==> config.mk <==
export PLATFORM = asap7
export DESIGN_NAME = ahb_interconnect_n
export DESIGN_NICKNAME = d
export VERILOG_FILES = /design/src/rtl/ahb_interconnect_n.sv
export SDC_FILE = /design/constraint.sdc
export NUM_CORES = 1
export LEC_CHECK = 0
export BUFFER_PORTS_ARGS = -buffer_cell BUFx2_ASAP7_75t_R
export CAP_MARGIN = 0
export CORE_ASPECT_RATIO = 1.1
export CORE_MARGIN = 2.5
export CORE_UTILIZATION = 35
export CORNER = WC
export CTS_CLUSTER_SIZE = 20
export DETAILED_ROUTE_END_ITERATION = 6
export PLACE_DENSITY_LB_ADDON = 0.05
export SLEW_MARGIN = 0
export SYNTH_ARGS = -nofsm -noshare
export SYNTH_HDL_FRONTEND = slang
export SYNTH_SLANG_ARGS = --single-unit
==> constraint.sdc <==
# times in ps, capacitances in fF
create_clock -name clk -period 392 [get_ports clk]
set_clock_uncertainty 20 [all_clocks]
set_input_delay 19.6 -clock clk [delete_from_list [all_inputs] [get_ports clk]]
set_output_delay 19.6 -clock clk [all_outputs]
set_load 5 [all_outputs]
==> src/rtl/ahb_interconnect_n.sv <==
// AHB-Lite 1:N interconnect: address decode, per-subordinate htrans qualification,
// data-phase response mux and a built-in error subordinate with logging.

module ahb_ic_slice (
  input  logic        resetn,
  input  logic        hit,
  input  logic        sel,
  input  logic        up_hready,
  input  logic [1:0]  up_htrans,
  input  logic        sub_hready,
  input  logic        sub_hresp,
  input  logic [31:0] sub_hrdata,
  output logic [1:0]  sub_htrans,
  output logic        rdy_g,
  output logic        rsp_g,
  output logic [31:0] rd_g
);
  // A stalled data phase elsewhere must never let this subordinate see a transfer.
  assign sub_htrans = (resetn && hit && up_hready) ? up_htrans : 2'b00;
  assign rdy_g      = sel & sub_hready;
  assign rsp_g      = sel & sub_hresp;
  assign rd_g       = sel ? sub_hrdata : 32'h0;
endmodule

module ahb_interconnect_n #(
  parameter int          NUM_SUB     = 3,
  parameter int          SEL_LSB     = 12,
  parameter int          SEL_W       = 3,
  parameter logic [31:0] REGION_BASE = 32'h0,
  parameter int          ERR_CNT_W   = 8
) (
  input  logic                          clk,
  input  logic                          resetn,
  input  logic [31:0]                   ahb_s0_haddr_i,
  input  logic                          ahb_s0_hwrite_i,
  input  logic [2:0]                    ahb_s0_hsize_i,
  input  logic [2:0]                    ahb_s0_hburst_i,
  input  logic [3:0]                    ahb_s0_hprot_i,
  input  logic [1:0]                    ahb_s0_htrans_i,
  input  logic                          ahb_s0_hmastlock_i,
  input  logic [31:0]                   ahb_s0_hwdata_i,
  output logic                          ahb_s0_hready_o,
  output logic                          ahb_s0_hresp_o,
  output logic [31:0]                   ahb_s0_hrdata_o,
  output logic [NUM_SUB-1:0][31:0]      ahb_m_haddr_o,
  output logic [NUM_SUB-1:0]            ahb_m_hwrite_o,
  output logic [NUM_SUB-1:0][2:0]       ahb_m_hsize_o,
  output logic [NUM_SUB-1:0][2:0]       ahb_m_hburst_o,
  output logic [NUM_SUB-1:0][3:0]       ahb_m_hprot_o,
  output logic [NUM_SUB-1:0]            ahb_m_hmastlock_o,
  output logic [NUM_SUB-1:0][31:0]      ahb_m_hwdata_o,
  output logic [NUM_SUB-1:0][1:0]       ahb_m_htrans_o,
  input  logic [NUM_SUB-1:0]            ahb_m_hready_i,
  input  logic [NUM_SUB-1:0]            ahb_m_hresp_i,
  input  logic [NUM_SUB-1:0][31:0]      ahb_m_hrdata_i,
  output logic [31:0]                   err_addr_o,
  output logic [ERR_CNT_W-1:0]          err_cnt_o,
  output logic                          err_irq_o
);
  localparam int HI   = SEL_LSB + SEL_W;
  localparam int HI_W = 32 - HI;
  localparam logic [HI_W-1:0] BASE_HI = REGION_BASE[HI_W-1:0];

  typedef enum logic [1:0] {DS_IDLE, DS_ERR1, DS_ERR2} ds_t;

  ds_t                      ds_q, ds_d;
  logic [SEL_W-1:0]         idx;
  logic                     region_ok, mapped, accept, unmapped_acc;
  logic [NUM_SUB-1:0]       hit, dsel_sub, rdy_g, rsp_g;
  logic [NUM_SUB-1:0][31:0] rd_g;
  logic                     dsel_def;
  logic                     ds_hready, ds_hresp;
  logic                     mux_hready, mux_hresp;
  logic [31:0]              mux_hrdata;

  assign idx          = ahb_s0_haddr_i[HI-1:SEL_LSB];
  assign region_ok    = (ahb_s0_haddr_i[31:HI] == BASE_HI);
  assign mapped       = |hit;
  assign accept       = ahb_s0_hready_o & ahb_s0_htrans_i[1];
  assign unmapped_acc = accept & ~mapped;

  genvar k;
  generate
    for (k = 0; k < NUM_SUB; k++) begin : g_sub
      assign hit[k]               = region_ok && (idx == SEL_W'(k));
      assign ahb_m_haddr_o[k]     = ahb_s0_haddr_i;
      assign ahb_m_hwrite_o[k]    = ahb_s0_hwrite_i;
      assign ahb_m_hsize_o[k]     = ahb_s0_hsize_i;
      assign ahb_m_hburst_o[k]    = ahb_s0_hburst_i;
      assign ahb_m_hprot_o[k]     = ahb_s0_hprot_i;
      assign ahb_m_hmastlock_o[k] = ahb_s0_hmastlock_i;
      assign ahb_m_hwdata_o[k]    = ahb_s0_hwdata_i;
      ahb_ic_slice u_slice (
        .resetn     (resetn),
        .hit        (hit[k]),
        .sel        (dsel_sub[k]),
        .up_hready  (ahb_s0_hready_o),
        .up_htrans  (ahb_s0_htrans_i),
        .sub_hready (ahb_m_hready_i[k]),
        .sub_hresp  (ahb_m_hresp_i[k]),
        .sub_hrdata (ahb_m_hrdata_i[k]),
        .sub_htrans (ahb_m_htrans_o[k]),
        .rdy_g      (rdy_g[k]),
        .rsp_g      (rsp_g[k]),
        .rd_g       (rd_g[k])
      );
    end
  endgenerate

  // Data-phase owner: one-hot subordinate select, or the error subordinate, or none.
  always_ff @(posedge clk or negedge resetn) begin
    if (!resetn) begin
      dsel_sub <= '0;
      dsel_def <= 1'b0;
    end else if (ahb_s0_hready_o) begin
      dsel_sub <= accept ? hit : '0;
      dsel_def <= unmapped_acc;
    end
  end

  always_ff @(posedge clk or negedge resetn) begin
    if (!resetn) ds_q <= DS_IDLE;
    else         ds_q <= ds_d;
  end

  always_comb begin
    ds_d      = ds_q;
    ds_hready = 1'b1;
    ds_hresp  = 1'b0;
    case (ds_q)
      DS_IDLE: if (unmapped_acc) ds_d = DS_ERR1;
      DS_ERR1: begin
        ds_hready = 1'b0;
        ds_hresp  = 1'b1;
        ds_d      = DS_ERR2;
      end
      DS_ERR2: begin
        ds_hresp = 1'b1;
        ds_d     = unmapped_acc ? DS_ERR1 : DS_IDLE;
      end
      default: ds_d = DS_IDLE;
    endcase
  end

  always_comb begin
    mux_hready = 1'b0;
    mux_hresp  = 1'b0;
    mux_hrdata = 32'h0;
    for (int i = 0; i < NUM_SUB; i++) begin
      mux_hready = mux_hready | rdy_g[i];
      mux_hresp  = mux_hresp  | rsp_g[i];
      mux_hrdata = mux_hrdata | rd_g[i];
    end
  end

  always_comb begin
    ahb_s0_hready_o = 1'b1;
    ahb_s0_hresp_o  = 1'b0;
    ahb_s0_hrdata_o = 32'h0;
    if (dsel_def) begin
      ahb_s0_hready_o = ds_hready;
      ahb_s0_hresp_o  = ds_hresp;
    end else if (|dsel_sub) begin
      ahb_s0_hready_o = mux_hready;
      ahb_s0_hresp_o  = mux_hresp;
      ahb_s0_hrdata_o = mux_hrdata;
    end
  end

  always_ff @(posedge clk or negedge resetn) begin
    if (!resetn) begin
      err_addr_o <= 32'h0;
      err_cnt_o  <= '0;
      err_irq_o  <= 1'b0;
    end else begin
      err_irq_o <= unmapped_acc;
      if (unmapped_acc) begin
        err_addr_o <= ahb_s0_haddr_i;
        if (err_cnt_o != '1) err_cnt_o <= err_cnt_o + 1'b1;
      end
    end
  end
endmodule

==> results of run 1 <==
-- metrics by stage --
stage | cells | hold WS (ps) | setup TNS [ps] | util
4_1_cts | 876 | 0.930 | -5141 | 0.480
6_report | 879 | 3.88 | -4872 | 0.497
3_5_place_dp | 804 | 3.32 | -326 | 0.439
3_3_place_gp | 804 | 3.68 | -280 | 0.439
2_1_floorplan | 594 | -28.6 | -165 | -
5_1_grt | 879 | 2.19 | -6386 | 0.497
-- per-layer routing --
layer | vias to the layer above | global-route usage
M7 | - | 0
M6 | 0 | 0.00651
M5 | 75 | 0.0431
M4 | 254 | 0.0820
M3 | 455 | 0.148
M2 | 2793 | 0.132
M1 | 2013 | -
-- synthesized netlist by cell type (all sizes together) (2+ instances only) --
master	n
XNOR2	5
DFFASRHQN	47
NAND2	3
AND5	2
INV	55
BUF	254
AO32	3
OR5	2
AND4	6
OA21	4
AND2	38
OR3	3
OR4	6
AND3	39
AO222	33
AO21	36
AOI21	2
-- kinds of logic (layout without fill, tap and decap cells) --
group | Yosys count | count (layout) | share of synthesized area
simple gates | 102 | 102 | 0.155
buf+inv | 309 | 494 | 0.354
other cells | 1 | 47 | 0.000721
compound gates | 84 | 84 | 0.183
xor+xnor | 5 | 5 | 0.0144
flops | 47 | 47 | 0.294
-- critical path: cells and delay by family (launching register included) --
family          cells  cell delay, ps
simple gates        3             140
buf+inv             2              48
compound gates      2              59
flops               1             100
-- power groups by stage --
| stage | combinational, mW | sequential (mW) | clock [mW] |
|---|---|---|---|
| global route | 0.244 | 0.132 | 0.0706 |
| detailed placement | 0.221 | 0.133 | 0 |
| floorplan | 0.186 | 0.138 | 0 |
| global placement | 0.220 | 0.134 | 0 |
| finish | 0.233 | 0.131 | 0.0659 |
| CTS | 0.234 | 0.131 | 0.0676 |
-- registers in the layout (all words and copies together) (netlist names) --
signal      flops
ds_q            2
dsel_def        1
dsel_sub        3
err_addr_o     32
err_cnt_o       8
err_irq_o       1
-- area by class of cell --
| cell class | count | share of cell area |
|---|---|---|
| repair buffers | 431 | 0.419 |
| multi-input cells | 191 | 0.268 |
| flip-flops and latches | 47 | 0.213 |
| well taps | 100 | 0.0348 |
| inverters | 55 | 0.0300 |
| tie cells | 47 | 0.0246 |
| clock buffers | 6 | 0.00819 |
| clock inverters | 2 | 0.00227 |
-- timing repair --
| item | CTS | global route |
|---|---|---|
| setup buffers | 11 | 3 |
| hold buffers | 50 | 0 |
| resized for setup | 53 | 91 |
| hold endpoints to repair | 79 | 0 |
| pin swaps | 35 | 7 |
| setup endpoints to repair | 82 | 84 |
| cloned | 5 | 1 |
-- path summary, 6_finish.rpt --
kind,endpoint,slack [ps]
max,ahb_m_htrans_o[1],-82
min,err_addr_o[13],4
max reg2reg,err_addr_o[1],-72
min reg2reg,err_addr_o[19],80
max in group asynchronous,dsel_def,255
min in group asynchronous,err_addr_o[13],15
==> impl_metrics.json, run 1 <==
{
  "drt-initial-drc-count": 103,
  "min_path_type": "in -> reg",
  "synth_flop_cell": "DFFASRHQNx1",
  "h-tree-depth": 2,
  "area_growth_pct": 37.9,
  "yosysSeqAreaShare": 0.294,
  "arrival_ps": 434,
  "die_height_um": 18.8,
  "max-cap-violations": 0,
  "ioPinCount": 491,
  "leakage_nw": 1170,
  "relSlewSlack": 0.581,
  "tightest_slew_ps": 134,
  "nFillCells": 946,
  "wl_um": 2400,
  "routedWlPerCell_um": 2.73,
  "clockBufferDepth": 2,
  "placed_cell_area_um2": 73.9,
  "drive_gt1_frac": 0.696,
  "reg2regPathDepth": 9,
  "wl_m2_um": 676,
  "yosys.area.top_type": "BUFx2",
  "post-place-ws_ps": -17.2,
  "gp_congestion": 0.559,
  "crit_slowest_cell": "DFFASRHQNx1",
  "switching_power_mw": 0.185,
  "seq_area_um2": 17.8,
  "drc": 0,
  "route.m3.wl_um": 965,
  "critPathMaxStageDelay_ps": 100,
  "worst_slack_ps": -82.0,
  "combPwrFrac": 0.542,
  "finalSetupViolations": 83,
  "crit_path_start_kind": "flop",
  "power.density_nw_per_um2": 5140,
  "ys_ff_latch": 47,
  "grt_start_max_net_pins": 47,
  "worstPathMaxFanout": 7,
  "numPortBuffers": 314,
  "netlist_area_um2": 60.7,
  "ant_nets": 0,
  "power_mw": 0.430,
  "detail_route.vias_per_cell": 6.36,
  "first_global_vias": 5427,
  "antennaDiodeCount": 0,
  "root_buffer": "BUFx4",
  "fin_nets": 960,
  "multi_input_area_um2": 22.4,
  "hold_viol_final": 0,
  "worstPathCellList": "AND3x1 > AO221x1 > OAI21x1 > INVx2 > AND2x4 > AND4x2 > BUFx6f",
  "peakVddDrop_v": 0.00206,
  "p_int_mw": 0.244,
  "final_cell_mix": "BUFx2, INVx1, DFFASRHQNx1, TIEHIx1, BUFx6f",
  "cts_tree": "done",
  "violations": "negative setup slack",
  "fp-row-count": 50,
  "grt_pass1_wl_um": 3320,
  "drt_first_pass_iters": 4,
  "min_from": "ahb_s0_haddr_i[13]",
  "mostFrequentLayoutCell": "BUFx2",
  "dieArea_um2": 330,
  "wl_m4_um": 490,
  "whs_path_depth": 4,
  "end_kind": "primary output",
  "cp.required_ps": 352,
  "via_count": 5590,
  "stdcell_area_um2": 83.7,
  "clock_sinks": 47,
  "cts_buffers": 5,
  "seqPwrFrac": 0.304,
  "track_usage": 0.0820,
  "fmax_ghz": 2.11,
  "synthDistinctLibCells": 34,
  "hpwlAfterDp_um": 1970,
  "topRoutingLayerUsed": "M6",
  "crit_start": "dsel_sub[0]",
  "core_um2": 168,
  "status": "complete, but fails checks",
  "clkTransAtPathRegs_ps": 43,
  "netSwitchingFraction": 0.430,
  "rr_startpoint": "dsel_sub[2]",
  "syn_inst": 548,
  "syn_area_per_cell_um2": 0.111,
  "grt_overflow": 0,
  "path_class": "reg -> out",
  "rsz0062_at_grt": "yes",
  "die_x_um": 17.6,
  "period_share": 1.21,
  "synthTopCellsByArea": "BUFx2, DFFASRHQNx1, AO222x2",
  "min_period_ps": 474,
  "synth_top_area_frac": 0.298,
  "clk_latency_ps": 85,
  "slew_viol_final": 0,
  "yosys_warnings": 1,
  "clock_power_share": 0.153,
  "async_flop_share": 1.00,
  "start_util": 0.360
}
Power figures use the tool's default switching activity.
==> run 2, diff against run 1 <==
--- a/config.mk
+++ b/config.mk
@@ -7,13 +7,16 @@
 export LEC_CHECK = 0
 export BUFFER_PORTS_ARGS = -buffer_cell BUFx2_ASAP7_75t_R
 export CAP_MARGIN = 0
+export CELL_PAD_IN_SITES_DETAIL_PLACEMENT = 0
+export CELL_PAD_IN_SITES_GLOBAL_PLACEMENT = 2
 export CORE_ASPECT_RATIO = 1.1
 export CORE_MARGIN = 2.5
-export CORE_UTILIZATION = 35
+export CORE_UTILIZATION = 17
 export CORNER = WC
 export CTS_CLUSTER_SIZE = 20
 export DETAILED_ROUTE_END_ITERATION = 6
 export PLACE_DENSITY_LB_ADDON = 0.05
+export RECOVER_POWER = 25
 export SLEW_MARGIN = 0
 export SYNTH_ARGS = -nofsm -noshare
 export SYNTH_HDL_FRONTEND = slang
==> run 2 against run 1 <==
Net effect: the flow still finishes with violations (negative setup slack); critical endpoint is now ahb_m_htrans_o[3]; cell area is 0.56% higher; largest power group unchanged; via count grew 0.47%; cell count is 5.8% higher; power increased by 2.0%.
==> impl_metrics.json, run 2 (synthesis results as in run 1) <==
{
  "status": "complete, but fails checks",
  "violations": "negative setup slack",
  "fin_nets": 967,
  "die_height_um": 24.8,
  "wl_um": 2920,
  "min_path_type": "in -> async",
  "wl_m2_um": 980,
  "dieArea_um2": 571,
  "wl_m4_um": 636,
  "min_period_ps": 473,
  "cp.required_ps": 352,
  "power.density_nw_per_um2": 5210,
  "largest_reg_flops": 32,
  "final_cell_mix": "BUFx2, INVx1, DFFASRHQNx1, TIEHIx1",
  "grt_start_max_net_pins": 34,
  "fin_setup_tns_ps": -6014,
  "drc": 0,
  "dp.cells": 855,
  "routedWlPerCell_um": 3.14,
  "drt-initial-drc-count": 85,
  "track_usage": 0.0588,
  "largest-register": "err_addr_o",
  "detail_route.vias_per_cell": 6.04,
  "grt_pass1_wl_um": 3960,
  "cts_tree": "done",
  "antennaDiodeCount": 0,
  "arrival_ps": 434,
  "worstPathCellList": "AND3x1 > AO221x1 > OAI21x1 > INVx2 > AND2x4 > AND4x2 > BUFx6f",
  "clkTransAtPathRegs_ps": 43,
  "root_buffer": "BUFx4",
  "drive_gt1_frac": 0.696,
  "leakage_nw": 1060,
  "path_class": "reg -> out",
  "grt_overflow": 0,
  "ioPinCount": 491,
  "peakVddDrop_v": 0.00160,
  "tightest_slew_ps": 206,
  "route.m3.wl_um": 1000,
  "rsz0062_at_grt": "yes",
  "fp-row-count": 72,
  "reg2regPathDepth": 9,
  "crit_slowest_cell": "DFFASRHQNx1",
  "drt_first_pass_iters": 4,
  "hpwlAfterDp_um": 2450,
  "max-cap-violations": 0,
  "final-instance-count-excl-fill": 930,
  "reg_top3": "err_addr_o (32), err_cnt_o (8), dsel_sub (3)",
  "h-tree-depth": 2,
  "gp_congestion": 0.553,
  "period_share": 1.21,
  "fmax_ghz": 2.11,
  "critPathMaxStageDelay_ps": 101,
  "relSlewSlack": 0.357,
  "via_count": 5616,
  "hold_viol_final": 0,
  "worst_slack_ps": -81.5,
  "core_um2": 349,
  "finalSetupViolations": 84,
  "first_global_vias": 5490,
  "mostFrequentLayoutCell": "BUFx2",
  "clock_sinks": 47,
  "worstPathMaxFanout": 7,
  "area_growth_pct": 38.7,
  "slew_viol_final": 0,
  "start_util": 0.174,
  "crit_path_start_kind": "flop",
  "ant_nets": 0,
  "end_kind": "primary output",
  "clockBufferDepth": 2,
  "clk_latency_ps": 88,
  "die_x_um": 23.0,
  "cts_buffers": 5,
  "numPortBuffers": 314,
  "post-place-ws_ps": -11.3
}
run 2: cell count changes in the layout (fill, tap and decap cells not counted), moves of 2 or more:
| cell | before | now |
|---|---|---|
| BUFx12f | 1 | 5 |
| BUFx2 | 376 | 406 |
| AND2x2 | 29 | 37 |
| BUFx6f | 45 | 24 |
| INVx3 | 2 | 0 |
| BUFx3 | 7 | 4 |
| AND2x4 | 9 | 1 |
run 2: final cells by class:
type	instances	area, um2
inverter	55	2.48
multi-input combinational	191	22.0
timing repair buffer	438	34.7
fill	1637	264
sequential	47	17.8
clock buffer	8	0.860
tie	47	2.06
tap	144	4.20
run 2: path summary, 6_finish.rpt:
| check | slack [ps] | to | start |
|---|---|---|---|
| setup / recovery | -81 | ahb_m_htrans_o[3] | dsel_sub[1] |
| hold / removal | 5 | err_addr_o[17] | resetn |
| setup reg to reg | -78 | err_addr_o[30] | dsel_sub[2] |
| hold reg to reg | 79 | err_addr_o[8] | err_addr_o[8] |
| max in group asynchronous | 286 | err_addr_o[4] | resetn |
| min in group clk | 8 | err_cnt_o[5] | ahb_m_hready_i[2] |
run 2: repair_timing:
item / 4_1_cts / 5_1_grt
gates resized for setup: 47 / 1
endpoints found under the hold margin: 53 / 0
pin swaps: 27 / 10
gates cloned: 3 / 0
setup buffers: 12 / 4
hold buffers: 50 / 0
endpoints found under the setup margin: 75 / 84
run 2: per-layer routing:
metal,up-vias,global-route usage,share of wire
M2,2824,0.105,0.34
M7,-,0,0
M4,275,0.0684,0.22
M3,447,0.0887,0.34
M5,41,0.0337,0.099
M6,2,0.00317,0.0051
M1,2027,-,-
run 2: report_power, final:
group / switching (mW) / leakage [nW] / internal [mW] / total (mW)
Sequential: 0.0113 / 110 / 0.122 / 0.133
Clock: 0.0383 / 14.4 / 0.0303 / 0.0686
Combinational: 0.136 / 940 / 0.0995 / 0.237
run 2: critical path: cells and delay by family (launching register included):
| family | cells | cell delay [ps] |
|---|---|---|
| flip-flops | 1 | 101 |
| AND/OR/NAND/NOR | 3 | 139 |
| AO/OA/AOI/OAI | 2 | 56 |
| buffers and inverters | 2 | 48 |
run 2: stage by stage:
| step | power [mW] | util | hold slack [ps] | instance area [um2] |
|---|---|---|---|---|
| detailed placement | 0.359 | 0.219 | 19.4 | 76.2 |
| finish | 0.438 | 0.241 | 4.82 | 84.1 |
| global route | 0.459 | 0.241 | 5.89 | 84.1 |
| floorplan | 0.325 | - | -28.6 | 63.2 |
| global placement | 0.360 | 0.219 | 19.4 | 76.2 |
| CTS | 0.446 | 0.241 | 2.46 | 83.9 |
